This design was run with a modified .lib file in place of the original IHP SG13G2 PDK's. Gate delays, capacitances and power were changed (see the excerpt below), so these are not the results of the original IHP SG13G2. The PDK's .lef, .gds and wire RC files are unchanged.

### src/rtl/memory_port_arbiter_if.sv
// Request/ack bundle between the CPU and IOP requesters, the arbiter and the memory port.
// The slave modport is the arbiter's view; the master modport is the requester/memory-model view.
interface memory_port_arbiter_if #(
  parameter int ADDR_W = 17,
  parameter int DATA_W = 32
);
  logic              cpu_req;
  logic              cpu_we;
  logic [ADDR_W-1:0] cpu_addr;
  logic [DATA_W-1:0] cpu_wdata;
  logic              cpu_ack;
  logic [DATA_W-1:0] cpu_rdata;

  logic              iop_req;
  logic              iop_we;
  logic [ADDR_W-1:0] iop_addr;
  logic [DATA_W-1:0] iop_wdata;
  logic              iop_ack;
  logic [DATA_W-1:0] iop_rdata;

  logic              mem_en;
  logic              mem_we;
  logic [ADDR_W-1:0] mem_addr;
  logic [DATA_W-1:0] mem_wdata;
  logic [DATA_W-1:0] mem_rdata;

  modport slave (
    input  cpu_req, cpu_we, cpu_addr, cpu_wdata,
    output cpu_ack, cpu_rdata,
    input  iop_req, iop_we, iop_addr, iop_wdata,
    output iop_ack, iop_rdata,
    output mem_en, mem_we, mem_addr, mem_wdata,
    input  mem_rdata
  );

  modport master (
    output cpu_req, cpu_we, cpu_addr, cpu_wdata,
    input  cpu_ack, cpu_rdata,
    output iop_req, iop_we, iop_addr, iop_wdata,
    input  iop_ack, iop_rdata,
    input  mem_en, mem_we, mem_addr, mem_wdata,
    output mem_rdata
  );
endinterface

### src/rtl/memory_port_arbiter.sv
// Round-robin arbiter sharing one fixed-latency memory port between the CPU and the IOP.
//
//  state   | meaning
//  --------+-----------------------------------------------------------
//  S_IDLE  | no access in flight; arbitrate cpu_req / iop_req
//  S_ISSUE | mem_en (and mem_we for writes) high for this single cycle
//  S_WAIT  | latency countdown; capture mem_rdata when cnt == 1
//  S_DONE  | owner's ack pulses for one cycle
module memory_port_arbiter #(
  parameter int ADDR_W      = 17,
  parameter int DATA_W      = 32,
  parameter int MEM_LATENCY = 2
) (
  input  logic                   clock,
  input  logic                   reset,
  memory_port_arbiter_if.slave   bus,
  output logic                   busy,
  output logic                   owner
);

  typedef enum logic [1:0] {S_IDLE, S_ISSUE, S_WAIT, S_DONE} state_t;

  localparam logic [3:0] LAT = 4'(MEM_LATENCY);

  state_t            state_q, state_d;
  logic [3:0]        cnt_q, cnt_d;
  logic              last_grant_q;
  logic              we_q;
  logic              grant_cpu, grant_iop, grant;
  logic              capture;
  logic              sel_we;
  logic [ADDR_W-1:0] sel_addr;
  logic [DATA_W-1:0] sel_wdata;

  always_ff @(posedge clock or negedge reset) begin
    if (!reset) begin
      state_q <= S_IDLE;
      cnt_q   <= '0;
    end else begin
      state_q <= state_d;
      cnt_q   <= cnt_d;
    end
  end

  // On a tie the requester that did not win last time is granted.
  always_comb begin
    state_d   = state_q;
    cnt_d     = cnt_q;
    grant_cpu = 1'b0;
    grant_iop = 1'b0;
    capture   = 1'b0;
    case (state_q)
      S_IDLE: begin
        if (bus.cpu_req && (!bus.iop_req || last_grant_q))
          grant_cpu = 1'b1;
        else if (bus.iop_req)
          grant_iop = 1'b1;
        if (grant_cpu || grant_iop)
          state_d = S_ISSUE;
      end
      S_ISSUE: begin
        cnt_d   = LAT;
        state_d = S_WAIT;
      end
      S_WAIT: begin
        cnt_d = cnt_q - 4'd1;
        if (cnt_q == 4'd1) begin
          capture = 1'b1;
          state_d = S_DONE;
        end
      end
      S_DONE: state_d = S_IDLE;
      default: state_d = S_IDLE;
    endcase
  end

  assign grant     = grant_cpu | grant_iop;
  assign sel_we    = grant_iop ? bus.iop_we    : bus.cpu_we;
  assign sel_addr  = grant_iop ? bus.iop_addr  : bus.cpu_addr;
  assign sel_wdata = grant_iop ? bus.iop_wdata : bus.cpu_wdata;

  // Last-grant resets to IOP so the CPU wins the first tie.
  always_ff @(posedge clock or negedge reset) begin
    if (!reset) begin
      bus.mem_en    <= 1'b0;
      bus.mem_we    <= 1'b0;
      bus.mem_addr  <= '0;
      bus.mem_wdata <= '0;
      bus.cpu_ack   <= 1'b0;
      bus.iop_ack   <= 1'b0;
      bus.cpu_rdata <= '0;
      bus.iop_rdata <= '0;
      busy          <= 1'b0;
      owner         <= 1'b0;
      last_grant_q  <= 1'b1;
      we_q          <= 1'b0;
    end else begin
      bus.mem_en  <= grant;
      bus.mem_we  <= grant & sel_we;
      bus.cpu_ack <= capture & ~owner;
      bus.iop_ack <= capture & owner;
      busy        <= (state_d != S_IDLE);
      if (grant) begin
        bus.mem_addr  <= sel_addr;
        bus.mem_wdata <= sel_wdata;
        we_q          <= sel_we;
        owner         <= grant_iop;
        last_grant_q  <= grant_iop;
      end
      if (capture && !we_q) begin
        if (owner) bus.iop_rdata <= bus.mem_rdata;
        else       bus.cpu_rdata <= bus.mem_rdata;
      end
    end
  end

endmodule

### src/flat_wrapper.sv
// flat-port wrapper written by rule: the top's interface ports become plain ports
module memory_port_arbiter_flat 
#(
  parameter int ADDR_W      = 17,
  parameter int DATA_W      = 32,
  parameter int MEM_LATENCY = 2
)
  (clock, reset, busy, owner, bus_cpu_req, bus_cpu_we, bus_cpu_addr, bus_cpu_wdata, bus_cpu_ack, bus_cpu_rdata, bus_iop_req, bus_iop_we, bus_iop_addr, bus_iop_wdata, bus_iop_ack, bus_iop_rdata, bus_mem_en, bus_mem_we, bus_mem_addr, bus_mem_wdata, bus_mem_rdata);
  memory_port_arbiter_if #(.ADDR_W(ADDR_W), .DATA_W(DATA_W)) bus_i ();
  input  logic clock;
  input  logic reset;
  output logic busy;
  output logic owner;
  input wire logic [$bits(bus_i.cpu_req)-1:0] bus_cpu_req;
  input wire logic [$bits(bus_i.cpu_we)-1:0] bus_cpu_we;
  input wire logic [$bits(bus_i.cpu_addr)-1:0] bus_cpu_addr;
  input wire logic [$bits(bus_i.cpu_wdata)-1:0] bus_cpu_wdata;
  output wire logic [$bits(bus_i.cpu_ack)-1:0] bus_cpu_ack;
  output wire logic [$bits(bus_i.cpu_rdata)-1:0] bus_cpu_rdata;
  input wire logic [$bits(bus_i.iop_req)-1:0] bus_iop_req;
  input wire logic [$bits(bus_i.iop_we)-1:0] bus_iop_we;
  input wire logic [$bits(bus_i.iop_addr)-1:0] bus_iop_addr;
  input wire logic [$bits(bus_i.iop_wdata)-1:0] bus_iop_wdata;
  output wire logic [$bits(bus_i.iop_ack)-1:0] bus_iop_ack;
  output wire logic [$bits(bus_i.iop_rdata)-1:0] bus_iop_rdata;
  output wire logic [$bits(bus_i.mem_en)-1:0] bus_mem_en;
  output wire logic [$bits(bus_i.mem_we)-1:0] bus_mem_we;
  output wire logic [$bits(bus_i.mem_addr)-1:0] bus_mem_addr;
  output wire logic [$bits(bus_i.mem_wdata)-1:0] bus_mem_wdata;
  input wire logic [$bits(bus_i.mem_rdata)-1:0] bus_mem_rdata;
  assign bus_i.cpu_req = bus_cpu_req;
  assign bus_i.cpu_we = bus_cpu_we;
  assign bus_i.cpu_addr = bus_cpu_addr;
  assign bus_i.cpu_wdata = bus_cpu_wdata;
  assign bus_cpu_ack = bus_i.cpu_ack;
  assign bus_cpu_rdata = bus_i.cpu_rdata;
  assign bus_i.iop_req = bus_iop_req;
  assign bus_i.iop_we = bus_iop_we;
  assign bus_i.iop_addr = bus_iop_addr;
  assign bus_i.iop_wdata = bus_iop_wdata;
  assign bus_iop_ack = bus_i.iop_ack;
  assign bus_iop_rdata = bus_i.iop_rdata;
  assign bus_mem_en = bus_i.mem_en;
  assign bus_mem_we = bus_i.mem_we;
  assign bus_mem_addr = bus_i.mem_addr;
  assign bus_mem_wdata = bus_i.mem_wdata;
  assign bus_i.mem_rdata = bus_mem_rdata;
  memory_port_arbiter #(.ADDR_W(ADDR_W), .DATA_W(DATA_W), .MEM_LATENCY(MEM_LATENCY)) u_core (.clock(clock), .reset(reset), .bus(bus_i), .busy(busy), .owner(owner));
endmodule
### config.mk
export PLATFORM = ihp-sg13g2
export DESIGN_NAME = memory_port_arbiter_flat
export DESIGN_NICKNAME = d
export VERILOG_FILES = /design/src/rtl/memory_port_arbiter_if.sv /design/src/rtl/memory_port_arbiter.sv /design/src/flat_wrapper.sv
export SDC_FILE = /design/constraint.sdc
export NUM_CORES = 1
export LEC_CHECK = 0
export BUFFER_PORTS_ARGS = -buffer_cell sg13g2_buf_2
export CORE_ASPECT_RATIO = 1.1
export CORE_UTILIZATION = 54
export DETAILED_ROUTE_END_ITERATION = 7
export LIB_FILES = /design/modified/sg13g2_stdcell_typ_1p20V_25C.lib
export PLACE_DENSITY = 0.86
export SLEW_MARGIN = 25
export SYNTH_ARGS = -nofsm -noshare
export SYNTH_HDL_FRONTEND = slang
export SYNTH_SLANG_ARGS = --single-unit
### constraint.sdc
create_clock -name clock -period 3.1 [get_ports clock]
set_input_delay 0.465 -clock clock [delete_from_list [all_inputs] [get_ports clock]]
set_output_delay 0.465 -clock clock [all_outputs]
set_load 0.02 [all_outputs]
### ihp-sg13g2_excerpts/config.mk
# Excerpt of ihp-sg13g2/config.mk
# A value set with ?= is a default, which the design's own settings replace.
export DONT_USE_CELLS += \
sg13g2_lgcp_1 \
sg13g2_sighold \
sg13g2_slgcp_1 \
sg13g2_dfrbp_2
export MIN_ROUTING_LAYER    ?= Metal2
export MAX_ROUTING_LAYER    ?= Metal5
### ihp-sg13g2_excerpts/tech.lef
# Excerpt of ihp-sg13g2/lef/sg13g2_tech.lef
LAYER Metal2
  TYPE ROUTING ;
  DIRECTION VERTICAL ;
  PITCH 0.48 ;
  WIDTH 0.20 ;
END Metal2
LAYER Metal3
  TYPE ROUTING ;
  DIRECTION HORIZONTAL ;
  PITCH 0.42 ;
  WIDTH 0.20 ;
END Metal3
LAYER Metal4
  TYPE ROUTING ;
  DIRECTION VERTICAL ;
  PITCH 0.48 ;
  WIDTH 0.20 ;
END Metal4
LAYER Metal5
  TYPE ROUTING ;
  DIRECTION HORIZONTAL ;
  PITCH 0.42 ;
  WIDTH 0.20 ;
END Metal5
# Excerpt of ihp-sg13g2/lef/sg13g2_stdcell.lef
SITE CoreSite
  CLASS CORE ;
  SIZE 0.48 BY 3.78 ;
END CoreSite
### ihp-sg13g2_excerpts/setRC.tcl
# Excerpt of ihp-sg13g2/setRC.tcl
# kohm/um and pF/um, for estimates until the routed wires are extracted.
set_layer_rc -layer Metal2 -resistance 2.53519E-03 -capacitance 1.69121E-04
set_layer_rc -layer Metal3 -resistance 1.54329E-03 -capacitance 1.82832E-04
set_layer_rc -layer Metal4 -resistance 6.31424E-04 -capacitance 1.66454E-04
set_layer_rc -layer Metal5 -resistance 6.84051E-04 -capacitance 8.57431E-05
set_wire_rc -signal -resistance 2.07259E-03 -capacitance 1.73072E-04
set_wire_rc -clock -resistance 2.48603E-03 -capacitance 1.44812E-04
### ihp-sg13g2_excerpts/modified/cells.lib
/* Modified .lib (not the original IHP SG13G2 values) */
/* An excerpt, not the whole library; the values are the modified ones that the flow read. Cells:
   for some kinds of gate, the type with the most total area after synthesis (run 1). Some cells of
   the worst setup path after synthesis (run 1) are included. Delay tables are given for some arcs
   of that path, cut to the rows and columns near its slews and loads. Where several tables fit an
   arc's edges, the slowest sets its delay; tables that set no delay on this path are left out.
   Further tables are examples, with their first few index points only. Everything else is left out.
   */
/* /design/modified/sg13g2_stdcell_typ_1p20V_25C.lib (modified) */
library (sg13g2_stdcell_typ_1p20V_25C) {
  delay_model : table_lookup;
  capacitive_load_unit (1,pf);
  leakage_power_unit : "1pW";
  time_unit : "1ns";
  voltage_unit : "1V";
  input_threshold_pct_fall : 50;
  input_threshold_pct_rise : 50;
  nom_voltage : 1.2;
  output_threshold_pct_fall : 50;
  output_threshold_pct_rise : 50;
  slew_lower_threshold_pct_fall : 20;
  slew_lower_threshold_pct_rise : 20;
  slew_upper_threshold_pct_fall : 80;
  slew_upper_threshold_pct_rise : 80;
  power_lut_template (POWER_7x7ds1) {
    variable_1 : input_transition_time;
    variable_2 : total_output_net_capacitance;
  }
  lu_table_template (TIMING_DELAY_7x7ds1) {
    variable_1 : input_net_transition;
    variable_2 : total_output_net_capacitance;
  }
  power_lut_template (passive_POWER_7x1ds1) {
    variable_1 : input_transition_time;
  }
  cell (sg13g2_a22oi_1) {
    area : 10.8486;
    cell_leakage_power : 173.581;
    pin (Y) {
      direction : "output";
      function : "!((A1*A2)+(B1*B2))";
      timing () {
        related_pin : "A1";
        timing_sense : negative_unate;
        timing_type : combinational;
        cell_rise (TIMING_DELAY_7x7ds1) {
          index_1 ("0.0186, 0.0966");
          index_2 ("0.001, 0.0234, 0.039");
          values ( \
            "0.0578606, 0.198539, 0.295043", \
            "0.08777, 0.234176, 0.331079" \
          );
        }
      }
    }
    pin (A1) {
      direction : "input";
      capacitance : 0.00251392;
    }
    pin (A2) {
      direction : "input";
      capacitance : 0.00250751;
    }
    pin (B1) {
      direction : "input";
      capacitance : 0.00246067;
    }
    pin (B2) {
      direction : "input";
      capacitance : 0.00244247;
    }
  }
  cell (sg13g2_and2_1) {
    area : 9.072;
    cell_leakage_power : 266.963;
    pin (X) {
      direction : "output";
      function : "(A*B)";
      timing () {
        related_pin : "A";
        timing_sense : positive_unate;
        timing_type : combinational;
        cell_rise (TIMING_DELAY_7x7ds1) {
          index_1 ("0.0186, 0.0966, 0.174");
          index_2 ("0.001, 0.0234");
          values ( \
            "0.0702754, 0.143187", \
            "0.104396, 0.17834", \
            "0.126788, 0.201607" \
          );
        }
      }
    }
    pin (A) {
      direction : "input";
      capacitance : 0.00203405;
    }
    pin (B) {
      direction : "input";
      capacitance : 0.0020289;
    }
  }
  cell (sg13g2_buf_2) {
    area : 9.072;
    cell_leakage_power : 335.858;
    pin (X) {
      direction : "output";
      function : "A";
    }
    pin (A) {
      direction : "input";
      capacitance : 0.0024621;
    }
  }
  cell (sg13g2_buf_4) {
    area : 14.5152;
    pin (X) {
      direction : "output";
      function : "A";
      timing () {
        related_pin : "A";
        timing_sense : positive_unate;
        timing_type : combinational;
        cell_fall (TIMING_DELAY_7x7ds1) {
          index_1 ("0.0186, 0.0966, 0.174");
          index_2 ("0.001, 0.0936");
          values ( \
            "0.081178, 0.16464", \
            "0.129799, 0.214572", \
            "0.161883, 0.249367" \
          );
        }
      }
    }
    pin (A) {
      direction : "input";
      capacitance : 0.00348002;
    }
  }
  cell (sg13g2_buf_8) {
    area : 23.5872;
    pin (X) {
      direction : "output";
      function : "A";
      timing () {
        related_pin : "A";
        timing_sense : positive_unate;
        timing_type : combinational;
        cell_fall (TIMING_DELAY_7x7ds1) {
          index_1 ("0.0186, 0.0966");
          index_2 ("0.001, 0.1872");
          values ( \
            "0.081953, 0.167159", \
            "0.130257, 0.217036" \
          );
        }
      }
    }
    pin (A) {
      direction : "input";
      capacitance : 0.00805183;
    }
  }
  cell (sg13g2_dfrbpq_1) {
    area : 48.9888;
    cell_leakage_power : 633.04;
    pin (Q) {
      direction : "output";
      function : "IQ";
      timing () {
        related_pin : "CLK";
        timing_sense : non_unate;
        timing_type : rising_edge;
        cell_rise (TIMING_DELAY_7x7ds1) {
          index_1 ("0.0186, 0.0966, 0.174");
          index_2 ("0.0234, 0.039, 0.0648");
          values ( \
            "0.361136, 0.431741, 0.548889", \
            "0.423314, 0.494108, 0.610673", \
            "0.464957, 0.535734, 0.65228" \
          );
        }
      }
    }
    pin (CLK) {
      direction : "input";
      capacitance : 0.00299125;
      internal_power () {
        rise_power (passive_POWER_7x1ds1) {
          index_1 ("0.0186, 0.0966");
          values ( \
            "0.00905838, 0.00874161" \
          );
        }
      }
    }
    pin (D) {
      direction : "input";
      capacitance : 0.00153319;
    }
    pin (RESET_B) {
      direction : "input";
      capacitance : 0.00549359;
    }
    ff (IQ,IQN) {
      clear : "RESET_B'";
      clocked_on : "CLK";
      next_state : "D";
    }
  }
  cell (sg13g2_inv_1) {
    area : 5.4432;
    cell_leakage_power : 103.955;
    pin (Y) {
      direction : "output";
      function : "!(A)";
      timing () {
        related_pin : "A";
        timing_sense : negative_unate;
        timing_type : combinational;
        cell_rise (TIMING_DELAY_7x7ds1) {
          index_1 ("0.0186, 0.0966, 0.174");
          index_2 ("0.001, 0.0234, 0.039");
          values ( \
            "0.0392786, 0.162153, 0.244742", \
            "0.0760818, 0.243294, 0.329173", \
            "0.0944673, 0.307567, 0.403463" \
          );
        }
      }
    }
    pin (A) {
      direction : "input";
      capacitance : 0.00312552;
    }
  }
  cell (sg13g2_mux2_1) {
    area : 18.144;
    cell_leakage_power : 500.068;
    pin (X) {
      direction : "output";
      function : "(!S*A0)+(S*A1)";
      timing () {
        related_pin : "S";
        timing_sense : negative_unate;
        timing_type : combinational;
        when : "(A0 * !A1)";
        cell_rise (TIMING_DELAY_7x7ds1) {
          index_1 ("0.0186, 0.0966");
          index_2 ("0.001, 0.0234");
          values ( \
            "0.145608, 0.232853", \
            "0.187567, 0.274943" \
          );
        }
      }
      internal_power () {
        related_pin : "S";
        rise_power (POWER_7x7ds1) {
          index_1 ("0.0186, 0.0966, 0.174");
          index_2 ("0.001, 0.0234");
          values ( \
            "0.00835063, 0.00870078", \
            "0.0082666, 0.00859899", \
            "0.00823789, 0.00850515" \
          );
        }
      }
    }
    pin (A0) {
      direction : "input";
      capacitance : 0.00239127;
    }
    pin (A1) {
      direction : "input";
      capacitance : 0.00248076;
    }
    pin (S) {
      direction : "input";
      capacitance : 0.00434327;
    }
  }
  cell (sg13g2_nand4_1) {
    area : 10.8864;
    cell_leakage_power : 194.132;
    pin (Y) {
      direction : "output";
      function : "!(A*B*C*D)";
      timing () {
        related_pin : "C";
        timing_sense : negative_unate;
        timing_type : combinational;
        cell_fall (TIMING_DELAY_7x7ds1) {
          index_1 ("0.0966, 0.174");
          index_2 ("0.001, 0.0234");
          values ( \
            "0.172986, 0.473718", \
            "0.202559, 0.51673" \
          );
        }
      }
      internal_power () {
        related_pin : "D";
        rise_power (POWER_7x7ds1) {
          index_1 ("0.0186, 0.0966, 0.174");
          index_2 ("0.001, 0.0234");
          values ( \
            "0.00253164, 0.00249098", \
            "0.00231232, 0.00240074", \
            "0.00233687, 0.00234036" \
          );
        }
      }
    }
    pin (A) {
      direction : "input";
      capacitance : 0.00267006;
    }
    pin (B) {
      direction : "input";
      capacitance : 0.00279962;
    }
    pin (C) {
      direction : "input";
      capacitance : 0.00281704;
    }
    pin (D) {
      direction : "input";
      capacitance : 0.00278939;
    }
  }
  cell (sg13g2_nor2_1) {
    area : 7.2576;
    cell_leakage_power : 169.993;
    pin (Y) {
      direction : "output";
      function : "!(A+B)";
    }
    pin (A) {
      direction : "input";
      capacitance : 0.00261498;
    }
    pin (B) {
      direction : "input";
      capacitance : 0.00251039;
    }
  }
  cell (sg13g2_nor2b_1) {
    area : 9.072;
    pin (Y) {
      direction : "output";
      function : "!(A+!B_N)";
      timing () {
        related_pin : "B_N";
        timing_sense : positive_unate;
        timing_type : combinational;
        cell_rise (TIMING_DELAY_7x7ds1) {
          index_1 ("0.0966, 0.174, 0.3294");
          index_2 ("0.001, 0.0234");
          values ( \
            "0.202424, 0.455011", \
            "0.243819, 0.496754", \
            "0.302707, 0.557171" \
          );
        }
      }
    }
    pin (A) {
      direction : "input";
      capacitance : 0.00251419;
    }
    pin (B_N) {
      direction : "input";
      capacitance : 0.0019487;
    }
  }
  cell (sg13g2_o21ai_1) {
    area : 9.072;
    cell_leakage_power : 222.886;
    pin (Y) {
      direction : "output";
      function : "!((A1+A2)*B1)";
      timing () {
        related_pin : "A1";
        timing_sense : negative_unate;
        timing_type : combinational;
        cell_rise (TIMING_DELAY_7x7ds1) {
          index_1 ("0.0186, 0.0966");
          index_2 ("0.001, 0.0234");
          values ( \
            "0.120315, 0.402529", \
            "0.171627, 0.460858" \
          );
        }
      }
    }
    pin (A1) {
      direction : "input";
      capacitance : 0.0034727;
    }
    pin (A2) {
      direction : "input";
      capacitance : 0.00344082;
    }
    pin (B1) {
      direction : "input";
      capacitance : 0.00330592;
    }
  }
  cell (sg13g2_or2_1) {
    area : 9.072;
    cell_leakage_power : 126.385;
    pin (X) {
      direction : "output";
      function : "(A+B)";
      timing () {
        related_pin : "A";
        timing_sense : positive_unate;
        timing_type : combinational;
        cell_rise (TIMING_DELAY_7x7ds1) {
          index_1 ("0.0186, 0.0966");
          index_2 ("0.001, 0.0234");
          values ( \
            "0.0738404, 0.160267", \
            "0.122525, 0.209637" \
          );
        }
      }
    }
    pin (A) {
      direction : "input";
      capacitance : 0.00219719;
    }
    pin (B) {
      direction : "input";
      capacitance : 0.00204444;
    }
  }
  cell (sg13g2_xnor2_1) {
    area : 14.5152;
    cell_leakage_power : 358.371;
    pin (Y) {
      direction : "output";
      function : "!(A^B)";
      timing () {
        related_pin : "A";
        timing_sense : non_unate;
        timing_type : combinational;
        cell_rise (TIMING_DELAY_7x7ds1) {
          index_1 ("0.0186, 0.0966, 0.174");
          index_2 ("0.001, 0.0234, 0.039");
          values ( \
            "0.0620116, 0.212513, 0.315036", \
            "0.0934091, 0.249185, 0.352122", \
            "0.112914, 0.280858, 0.384685" \
          );
        }
      }
    }
    pin (A) {
      direction : "input";
      capacitance : 0.00511583;
    }
    pin (B) {
      direction : "input";
      capacitance : 0.00463036;
    }
  }
}
# results with the modified .lib
# Use of the excerpt's cells after synthesis (run 1)
# synth_cell_usage
lib_cell,n,total_area_um2
dfrbpq_1,127,6221.6
mux2_1,64,1161.2
nand4_1,102,1110.4
o21ai_1,55,499.0
buf_2,30,272.2
buf_8,9,212.3
buf_4,7,101.6
nor2_1,4,29.0
and2_1,3,27.2
nor2b_1,3,27.2
or2_1,3,27.2
a22oi_1,2,21.7
inv_1,3,16.3
xnor2_1,1,14.5
types not in the excerpt (13),87,785.6
all cells,500,10527.1

# Worst setup path after synthesis (run 1), arc by arc
# OpenSTA, ideal clock, no wires.
# synth_path_start
path_kind,register to register
launch_clock_arrival_ns,0.0000
# synth_path_arcs
lib_cell,arc,edges,input_slew_ns,fanout,load_pF,cell_delay_ns
dfrbpq_1,CLK -> Q,rise -> rise,0.0000,5,0.0298,0.3752
nor2b_1,B_N -> Y,rise -> rise,0.2098,1,0.0029,0.2791
nand4_1,C -> Y,rise -> fall,0.0971,1,0.0033,0.2045
buf_4,A -> X,fall -> fall,0.1473,5,0.0324,0.1801
buf_8,A -> X,fall -> fall,0.0564,10,0.0430,0.1248
mux2_1,S -> X,fall -> rise,0.0425,1,0.0015,0.1605
# synth_path_end
t_arrival_ns,1.3242
required_ns,2.8999
slack_ns,1.5757

# results with the modified .lib
==> results.yml, run 1 <==
outcome:
  status: "finished, violations left"
  violations: "fanout limit"
die:
  die_w_um: 168
  fp-row-count: 38
  n_tap_cell: 0
  start_util: 0.553
  die_h_um: 181
  io-pin-count: 255
  die_area_mm2: 0.0305
  coreArea_mm2: 0.0190
routing:
  wl_per_cell_um: 35.3
  drcViolationCount: 0
  drt_pass1_iterations: 5
  wl_metal3_mm: 13.7
  metal2Wirelength_mm: 14.6
  metal4_length_mm: 1.36
  via_per_inst: 6.62
  ant_nets: 0
  drt_iter0_drc: 476
  wirelength_mm: 29.7
  vias: 5583
layout:
  drive_above_1_share: 0.372
  fillers: 700
  nNetsFinal: 980
  finalNonFillerCells: 843
  area_growth_pct: 37.0
  diodes: 0
setup_path:
  cp_cell_sequence: "buf_1 -> or2_1 -> buf_1 -> buf_1 -> o21ai_1 -> nand3_1"
  cp.depth: 6
  r2r_cells: 6
  critPathLaunchType: "flip-flop"
  path_max_fanout: 8
  worst-setup-path-type: "flip-flop to flip-flop"
  crit_path_frequent_cell: "buf_1"
  critPathMaxStageDelay_ps: 380
  cp.buffers_inverters: 3
  end_kind: "flip-flop"
  cp.arrival_ps: 2560
  critical-path-top-delay-family: "buffers and inverters"
  cp.required_ps: 3290
  reg2reg_slack_ps: 730
  worst_path_max_delay_cell: "o21ai_1"
placement:
  place_hpwl_mm: 22.9
  port_buffers: 254
  globalplace.congestion: 0.617
  placedCellCount: 793
  pre_cts_ws_ps: 845
sta:
  timing.slew.headroom: 0.741
  hold_ws_ps: 258
  hold_viol_final: 0
  worst_pin_slew_ps: 649
  fin_skew_ps: 8.68
  rsz0062_at_grt: "false"
  fanout_violations: 1
  slew_violations: 0
  tns_ps: 0
  layout_min_cycle_time_ps: 2370
  setup_viol: 0
  timing.final.ws_setup_ps: 734
  clock.fmax_mhz: 423
  fin_crit_sh: 0.763
power:
  p_sw_frac: 0.291
  fin_total_pwr_mw: 7.65
  power_frac_comb: 0.296
  p_seq_frac: 0.394
  p_clk_frac: 0.310
  leakage_nw: 737
  powerDensity_mw_per_mm2: 531
  p_int_mw: 5.42
  p_switching_mw: 2.23
  peakVddDrop_uv: 6770
global_routing:
  grt_usage: 0.130
  grt_pass1_vias: 5820
  grt_pass1_wl_mm: 44.4
  overflow: 0
  antenna_found_initial: 0
  grt_max_degree: 17
clocking:
  postCtsHoldBufs: 0
  cts_buffers: 49
  htree_num_levels: 5
  cts_resized: 0
  clock_latency_ps: 480
  cts_tree: "done"
  postCtsSetupRepairBufs: 0
  clock_path_buffers: 3
  clock-sinks: 127
  clk_pin_slew_ps: 30
  ctsRootBufferMaster: "buf_8"
synth:
  syn_area_mm2: 0.0105
  seq_area_frac_synth: 0.591
  synth_xor_area_frac: 0.00138
  synth_cell_types: 27
  ys_top_cells_by_area: "dfrbpq_1 (59%), mux2_1 (11%), nand4_1 (11%)"
  synth_comb_area_leader: "simple AND/OR/NAND/NOR gates"
  yosys.area.top_type_share: 0.591
  syn_inst: 500
  yosysWarningCount: 1
  synth_common_cells: "dfrbpq_1 (127), nand4_1 (102), mux2_1 (64), o21ai_1 (55), nand3_1 (52)"
  synth-seq-cells: 127
  ys.flop_type: "dfrbpq_1"
  synthMuxAreaShare: 0.110
  synth-simple-area-share: 0.179
  synth_fp_nets: 636
  synth_compound_area_frac: 0.0512
  synth_top_area_cell: "dfrbpq_1"
  synth.most_common_cell: "dfrbpq_1"
  synth_area_per_cell_um2: 21.1
min_path:
  hold_depth: 2
  hold_class: "input port to flip-flop"
job:
  max-cap-violations: 0
layer usage:
metal,vias up,part of all wire,track usage
Metal1,2671,-,-
Metal2,2650,0.49,0.319
Metal3,250,0.46,0.207
Metal4,12,0.046,0.00459
Metal5,-,0.0019,0
power by group through the flow:
stage / clock network, mW / registers (mW) / logic [mW]
CTS: 2.38 / 3.01 / 2.26
floorplan: 0 / 3.34 / 0.909
detailed placement: 0 / 3.01 / 2.23
finish: 2.37 / 3.02 / 2.26
global placement: 0 / 2.99 / 2.14
global route: 2.47 / 3.07 / 2.43
logic make-up after synthesis:
logic type | count (synthesis)
mux | 64
xor+xnor | 1
flops | 127
compound gates | 59
simple gates | 186
buf+inv | 63
area by class of cell:
class,instances,area [um2],area share
clock buffer,49,1500,0.104
clock inverter,1,5.44,0.000378
inverter,3,16.3,0.00113
multi-input combinational,310,3600,0.250
sequential,127,6220,0.431
timing repair buffer,353,3070,0.213
per-stage QoR:
| step | util | instance area [um2] |
|---|---|---|
| 3_3_place_gp | 0.678 | 12900 |
| 3_5_place_dp | 0.678 | 12900 |
| 2_1_floorplan | - | 10500 |
| 5_1_grt | 0.758 | 14400 |
| 4_1_cts | 0.758 | 14400 |
| 6_report | 0.758 | 14400 |
registers in the layout (all words and copies together) (netlist names):
| name | flops |
|---|---|
| u_core.bus.mem_we | 1 |
| u_core.bus.mem_addr | 17 |
| u_core.bus.iop_rdata | 32 |
| u_core.bus.cpu_rdata | 32 |
| u_core.bus.iop_ack | 1 |
| u_core.bus.cpu_ack | 1 |
| u_core.busy | 1 |
| u_core.state_q | 2 |
| u_core.owner | 1 |
| u_core.bus.mem_wdata | 32 |
| u_core.bus.mem_en | 1 |
| u_core.last_grant_q | 1 |
| u_core.cnt_q | 4 |
| u_core.we_q | 1 |
cell usage in the layout, fill, tap and decap left out:
cell      count
buf_16       16
nand2b_1      5
and2_1        3
buf_4         1
o21ai_1      55
nor2_1        4
and3_1        1
xnor2_1       1
nand3b_1      1
buf_2       258
nand2_1       4
nor2_2        2
buf_8        35
nor4_1        1
a21oi_1       2
nand3_1      52
or4_1         1
dfrbpq_1    127
nor2b_1       3
nand4_1     102
buf_1        92
a22oi_1       2
mux2_1       64
or2_1         3
nor3_1        1
or3_1         1
nor2b_2       2
inv_1         4
final timing paths:
| kind | endpoint | start |
|---|---|---|
| setup / recovery | u_core.bus.mem_addr[9]$_DFFE_PN0P_ | u_core.state_q[0]$_DFF_PN0_ |
| hold / removal | u_core.bus.iop_rdata[6]$_DFFE_PN0P_ | bus_mem_rdata[6] |
| setup reg to reg | u_core.bus.mem_addr[9]$_DFFE_PN0P_ | u_core.state_q[0]$_DFF_PN0_ |
| hold reg to reg | u_core.bus.iop_rdata[6]$_DFFE_PN0P_ | u_core.bus.iop_rdata[6]$_DFFE_PN0P_ |
| max in group asynchronous | u_core.bus.iop_rdata[15]$_DFFE_PN0P_ | reset |
| min in group asynchronous | u_core.bus.mem_wdata[29]$_DFFE_PN0P_ | reset |
(Power assumes the default switching activity.)
==> run 2: changes to the inputs <==
--- a/config.mk
+++ b/config.mk
@@ -7,10 +7,10 @@
 export LEC_CHECK = 0
 export BUFFER_PORTS_ARGS = -buffer_cell sg13g2_buf_2
 export CORE_ASPECT_RATIO = 1.1
-export CORE_UTILIZATION = 54
+export CORE_UTILIZATION = 45
 export DETAILED_ROUTE_END_ITERATION = 7
 export LIB_FILES = /design/modified/sg13g2_stdcell_typ_1p20V_25C.lib
-export PLACE_DENSITY = 0.86
+export PLACE_DENSITY = 0.76
 export SLEW_MARGIN = 25
 export SYNTH_ARGS = -nofsm -noshare
 export SYNTH_HDL_FRONTEND = slang
==> constraint.sdc (replaced) <==
create_clock -name clock -period 2.1 [get_ports clock]
set_input_delay 0.315 -clock clock [delete_from_list [all_inputs] [get_ports clock]]
set_output_delay 0.315 -clock clock [all_outputs]
set_load 0.02 [all_outputs]
# results with the modified .lib
==> results.yml, run 2 (synthesis gave the netlist of run 1 again) <==
outcome:
  status: "finished, violations left"
  violations: "fanout limit"
clocking:
  clk_pin_slew_ps: 30
  clock_path_buffers: 3
  cts_buffers: 49
  ctsRootBufferMaster: "buf_8"
  clock-sinks: 127
  cts_tree: "done"
  htree_num_levels: 5
  postCtsHoldBufs: 0
  clock_latency_ps: 480
sta:
  setup_viol: 0
  fin_crit_sh: 0.930
  worst_pin_slew_ps: 530
  layout_min_cycle_time_ps: 1950
  fanout_violations: 1
  slew_violations: 0
  timing.slew.headroom: 0.789
  hold_viol_final: 0
  clock.fmax_mhz: 512
  fin_skew_ps: 7.32
layout:
  final_cell_mix: "buf_2 (261), dfrbpq_1 (127), buf_1 (104)"
  layout_commonest_cell: "buf_2"
  nNetsFinal: 994
  fillers: 1094
  drive_above_1_share: 0.369
  finalNonFillerCells: 857
  diodes: 0
  largestRegisters: "u_core.bus.cpu_rdata (32), u_core.bus.iop_rdata (32), u_core.bus.mem_wdata (32)"
  area_growth_pct: 37.9
routing:
  wl_per_cell_um: 32.3
  wirelength_mm: 27.7
  via_per_inst: 6.34
  drt_iter0_drc: 351
  ant_nets: 0
  drt_pass1_iterations: 4
  vias: 5432
  drcViolationCount: 0
setup_path:
  worst-setup-path-type: "flip-flop to flip-flop"
  path_max_fanout: 8
  cp.required_ps: 2380
  worst_path_max_delay_cell: "dfrbpq_1"
  critPathMaxStageDelay_ps: 400
  cp.arrival_ps: 2230
  cp.buffers_inverters: 3
  crit_path_frequent_cell: "buf_1"
  cp_cell_sequence: "nor2b_2 -> nand4_1 -> buf_2 -> buf_1 -> buf_1 -> mux2_1"
  critPathLaunchType: "flip-flop"
  end_kind: "flip-flop"
  critical-path-top-delay-family: "buffers and inverters"
  reg2reg_slack_ps: 150
global_routing:
  grt_usage: 0.103
  overflow: 0
  antenna_found_initial: 0
  grt_pass1_wl_mm: 42.0
  grt_pass1_vias: 5759
  grt_max_degree: 17
power:
  fin_total_pwr_mw: 11.3
  peakVddDrop_uv: 7230
  powerDensity_mw_per_mm2: 775
  leakage_nw: 1130
placement:
  placedCellCount: 806
  port_buffers: 254
  globalplace.congestion: 0.609
  place_hpwl_mm: 21.7
die:
  fp-row-count: 42
  coreArea_mm2: 0.0231
  io-pin-count: 255
  start_util: 0.456
  die_w_um: 181
  n_tap_cell: 0
  die_area_mm2: 0.0353
  die_h_um: 195
job:
  max-cap-violations: 0
min_path:
  hold_class: "input port to flip-flop"
==> run 2: routing by layer <==
| metal | share of wire | up-vias | routed length, um | GRT usage |
|---|---|---|---|---|
| Metal1 | - | 2701 | - | - |
| Metal2 | 0.49 | 2543 | 13400 | 0.244 |
| Metal3 | 0.48 | 186 | 13400 | 0.176 |
| Metal4 | 0.032 | 2 | 872 | 0.00114 |
| Metal5 | 0.000072 | - | 2 | 0 |
==> run 2: layout make-up <==
cell class	instances	area, um2	area share
clock buffer	49	1500	0.104
inverter	3	16.3	0.00112
sequential	127	6220	0.429
timing repair buffer	367	3170	0.218
clock inverter	1	5.44	0.000375
multi-input combinational	310	3600	0.248
==> run 2: stage by stage <==
step / setup TNS, ps / instance area (um2) / util / setup slack (ps) / hold slack, ps
detailed placement: 0 / 13000 / 0.563 / 175 / 479
CTS: 0 / 14500 / 0.628 / 143 / 86.7
finish: 0 / 14500 / 0.629 / 147 / 111
global route: -0.887 / 14500 / 0.629 / -0.887 / 75.0
global placement: 0 / 13000 / 0.563 / 311 / 476
floorplan: 0 / 10500 / - / 576 / 473
==> run 2: path summary, 6_finish.rpt <==
path	start	end	cells past startpoint
worst max-delay path	u_core.state_q[1]$_DFF_PN0_	u_core.bus.iop_rdata[29]$_DFFE_PN0P_	6
worst min-delay path	bus_mem_rdata[13]	u_core.bus.cpu_rdata[13]$_DFFE_PN0P_	2
worst max register to register	u_core.state_q[1]$_DFF_PN0_	u_core.bus.iop_rdata[29]$_DFFE_PN0P_	6
worst min register to register	u_core.bus.cpu_rdata[13]$_DFFE_PN0P_	u_core.bus.cpu_rdata[13]$_DFFE_PN0P_	1
max in group asynchronous	reset	u_core.bus.iop_rdata[21]$_DFFE_PN0P_	3
min in group asynchronous	reset	u_core.bus.cpu_ack$_DFF_PN0_	2
==> run 2: repair_timing <==
action / CTS / global route
endpoints found under the setup margin: 0 / 8
resized for setup: 0 / 1
setup buffers: 0 / 1
==> run 2: power by group <==
part           switching [mW]  internal, mW  total [mW]
combinational            1.84          1.44        3.28
sequential              0.475          3.99        4.46
clock                   0.904          2.60        3.50
==> run 3: changes to the inputs <==
--- a/config.mk
+++ b/config.mk
@@ -5,12 +5,13 @@
 export SDC_FILE = /design/constraint.sdc
 export NUM_CORES = 1
 export LEC_CHECK = 0
+export ABC_AREA = 1
 export BUFFER_PORTS_ARGS = -buffer_cell sg13g2_buf_2
 export CORE_ASPECT_RATIO = 1.1
-export CORE_UTILIZATION = 45
+export CORE_UTILIZATION = 44
 export DETAILED_ROUTE_END_ITERATION = 7
 export LIB_FILES = /design/modified/sg13g2_stdcell_typ_1p20V_25C.lib
-export PLACE_DENSITY = 0.76
+export PLACE_DENSITY = 0.77
 export SLEW_MARGIN = 25
 export SYNTH_ARGS = -nofsm -noshare
 export SYNTH_HDL_FRONTEND = slang
# results with the modified .lib
==> results.yml, run 3 <==
synth:
  synth_fp_nets: 663
  synth_top_area_cell: "dfrbpq_1"
  synth_area_per_cell_um2: 18.1
  ys_top_cells_by_area: "dfrbpq_1 (65%), a21oi_1 (13%), a22oi_1 (5.7%)"
  synth.most_common_cell: "a21oi_1"
  ys.flop_type: "dfrbpq_1"
  synth_cell_types: 21
  syn_inst: 527
  seq_area_frac_synth: 0.651
  synth_common_cells: "a21oi_1 (133), dfrbpq_1 (127), inv_1 (96), o21ai_1 (51), a22oi_1 (50)"
  yosys.area.top_type_share: 0.651
  synth-seq-cells: 127
  syn_area_mm2: 0.00956
  yosysWarningCount: 1
global_routing:
  antenna_found_initial: 0
  grt_pass1_vias: 5421
  overflow: 0
  grt_max_degree: 17
  grt_pass1_wl_mm: 37.7
  grt_usage: 0.0996
min_path:
  hold_class: "input port to flip-flop"
placement:
  port_buffers: 254
  place_hpwl_mm: 19.8
  globalplace.congestion: 0.628
  pre_cts_ws_ps: 180
  placedCellCount: 812
layout:
  multi_input_area_mm2: 0.00249
  layout_commonest_cell: "buf_2"
  largestRegisters: "u_core.bus.cpu_rdata (32), u_core.bus.iop_rdata (32), u_core.bus.mem_wdata (32)"
  area_growth_pct: 42.4
  nNetsFinal: 999
  fillers: 1003
  diodes: 0
  drive_above_1_share: 0.360
  final_cell_mix: "buf_2 (256), a21oi_1 (133), dfrbpq_1 (127)"
  regArea_mm2: 0.00622
  finalNonFillerCells: 862
clocking:
  cts_resized: 0
  clock_latency_ps: 480
  clock_path_buffers: 3
  htree_num_levels: 5
  postCtsHoldBufs: 0
  clock-sinks: 127
  cts_tree: "done"
  clk_pin_slew_ps: 30
  cts_buffers: 49
  postCtsSetupRepairBufs: 0
  ctsRootBufferMaster: "buf_8"
outcome:
  status: "finished, violations left"
  violations: "fanout limit"
routing:
  ant_nets: 0
  wirelength_mm: 24.9
  drt_pass1_iterations: 4
  wl_per_cell_um: 28.9
  via_per_inst: 5.80
  drcViolationCount: 0
  vias: 5001
  drt_iter0_drc: 247
setup_path:
  cp.arrival_ps: 2130
  worst_path_max_delay_cell: "dfrbpq_1"
  cp_cell_sequence: "nor2_2 -> nand2_1 -> nand2_2 -> buf_4 -> buf_1 -> o21ai_1"
  cp.required_ps: 2340
  end_kind: "flip-flop"
  worst-setup-path-type: "flip-flop to flip-flop"
  critPathLaunchType: "flip-flop"
  critPathMaxStageDelay_ps: 320
  path_max_fanout: 8
sta:
  tns_ps: 0
  timing.final.ws_setup_ps: 210
  fanout_violations: 1
  worst_pin_slew_ps: 327
  hold_ws_ps: 103
  timing.slew.headroom: 0.869
  fin_skew_ps: 8.55
  slew_violations: 0
  hold_viol_final: 0
  clock.fmax_mhz: 529
  fin_crit_sh: 0.900
  layout_min_cycle_time_ps: 1890
  rsz0062_at_grt: "false"
  setup_viol: 0
power:
  leakage_nw: 983
  fin_total_pwr_mw: 10.3
  peakVddDrop_uv: 8260
  powerDensity_mw_per_mm2: 760
job:
  max-cap-violations: 0
die:
  n_tap_cell: 0
  start_util: 0.451
  coreArea_mm2: 0.0212
  die_area_mm2: 0.0333
  fp-row-count: 40
  die_h_um: 190
  io-pin-count: 255
  die_w_um: 176
## run 3: final cells by class
cell class,count,area share
repair buffers,326,0.210
clock buffers,49,0.111
flip-flops and latches,127,0.457
multi-input cells,263,0.183
clock inverters,1,0.000400
inverters,96,0.0384
## run 3: kinds of logic (layout without fill, tap and decap cells)
group / after synthesis / count (layout) / share of synthesized area
AO/OA/AOI/OAI: 235 / 235 / 0.233
flip-flops: 127 / 127 / 0.651
AND/OR/NAND/NOR: 27 / 27 / 0.0262
XOR/XNOR: 1 / 1 / 0.00152
buffers and inverters: 137 / 472 / 0.0883
## run 3: metrics by stage
| stage | cell area, um2 | util |
|---|---|---|
| floorplan | 9560 | - |
| global placement | 12100 | 0.571 |
| detailed placement | 12100 | 0.571 |
| CTS | 13600 | 0.642 |
| global route | 13600 | 0.642 |
| finish | 13600 | 0.642 |
## run 3: metal layers
layer / track usage / vias to the layer above / wire [um]
Metal4: 0.000541 / 2 / 436
Metal5: 0 / - / 36
Metal1: - / 2567 / -
Metal2: 0.237 / 2323 / 12500
Metal3: 0.168 / 109 / 12000
## run 3: critical path, delay by kind of cell (launching register included)
kind | cells | cell delay, ps
flip-flops | 1 | 320
AO/OA/AOI/OAI | 1 | 190
AND/OR/NAND/NOR | 3 | 650
buffers and inverters | 2 | 490
## run 3: final timing paths
kind / start / end / slack, ps / cells past startpoint
setup / recovery: u_core.state_q[1]$_DFF_PN0_ / u_core.bus.mem_wdata[16]$_DFFE_PN0P_ / 210 / 6
hold / removal: bus_mem_rdata[12] / u_core.bus.cpu_rdata[12]$_DFFE_PN0P_ / 100 / 3
setup reg to reg: u_core.state_q[1]$_DFF_PN0_ / u_core.bus.mem_wdata[16]$_DFFE_PN0P_ / 210 / 6
hold reg to reg: u_core.bus.cpu_rdata[12]$_DFFE_PN0P_ / u_core.bus.cpu_rdata[12]$_DFFE_PN0P_ / 420 / 2
max in group asynchronous: reset / u_core.bus.mem_addr[16]$_DFFE_PN0P_ / 1100 / 4
min in group asynchronous: reset / u_core.bus.mem_addr[3]$_DFFE_PN0P_ / 240 / 1
## run 3: power by group
group          switching [mW]  internal, mW
Sequential              0.350          3.74
Combinational            1.61          1.16
Clock                   0.876          2.60
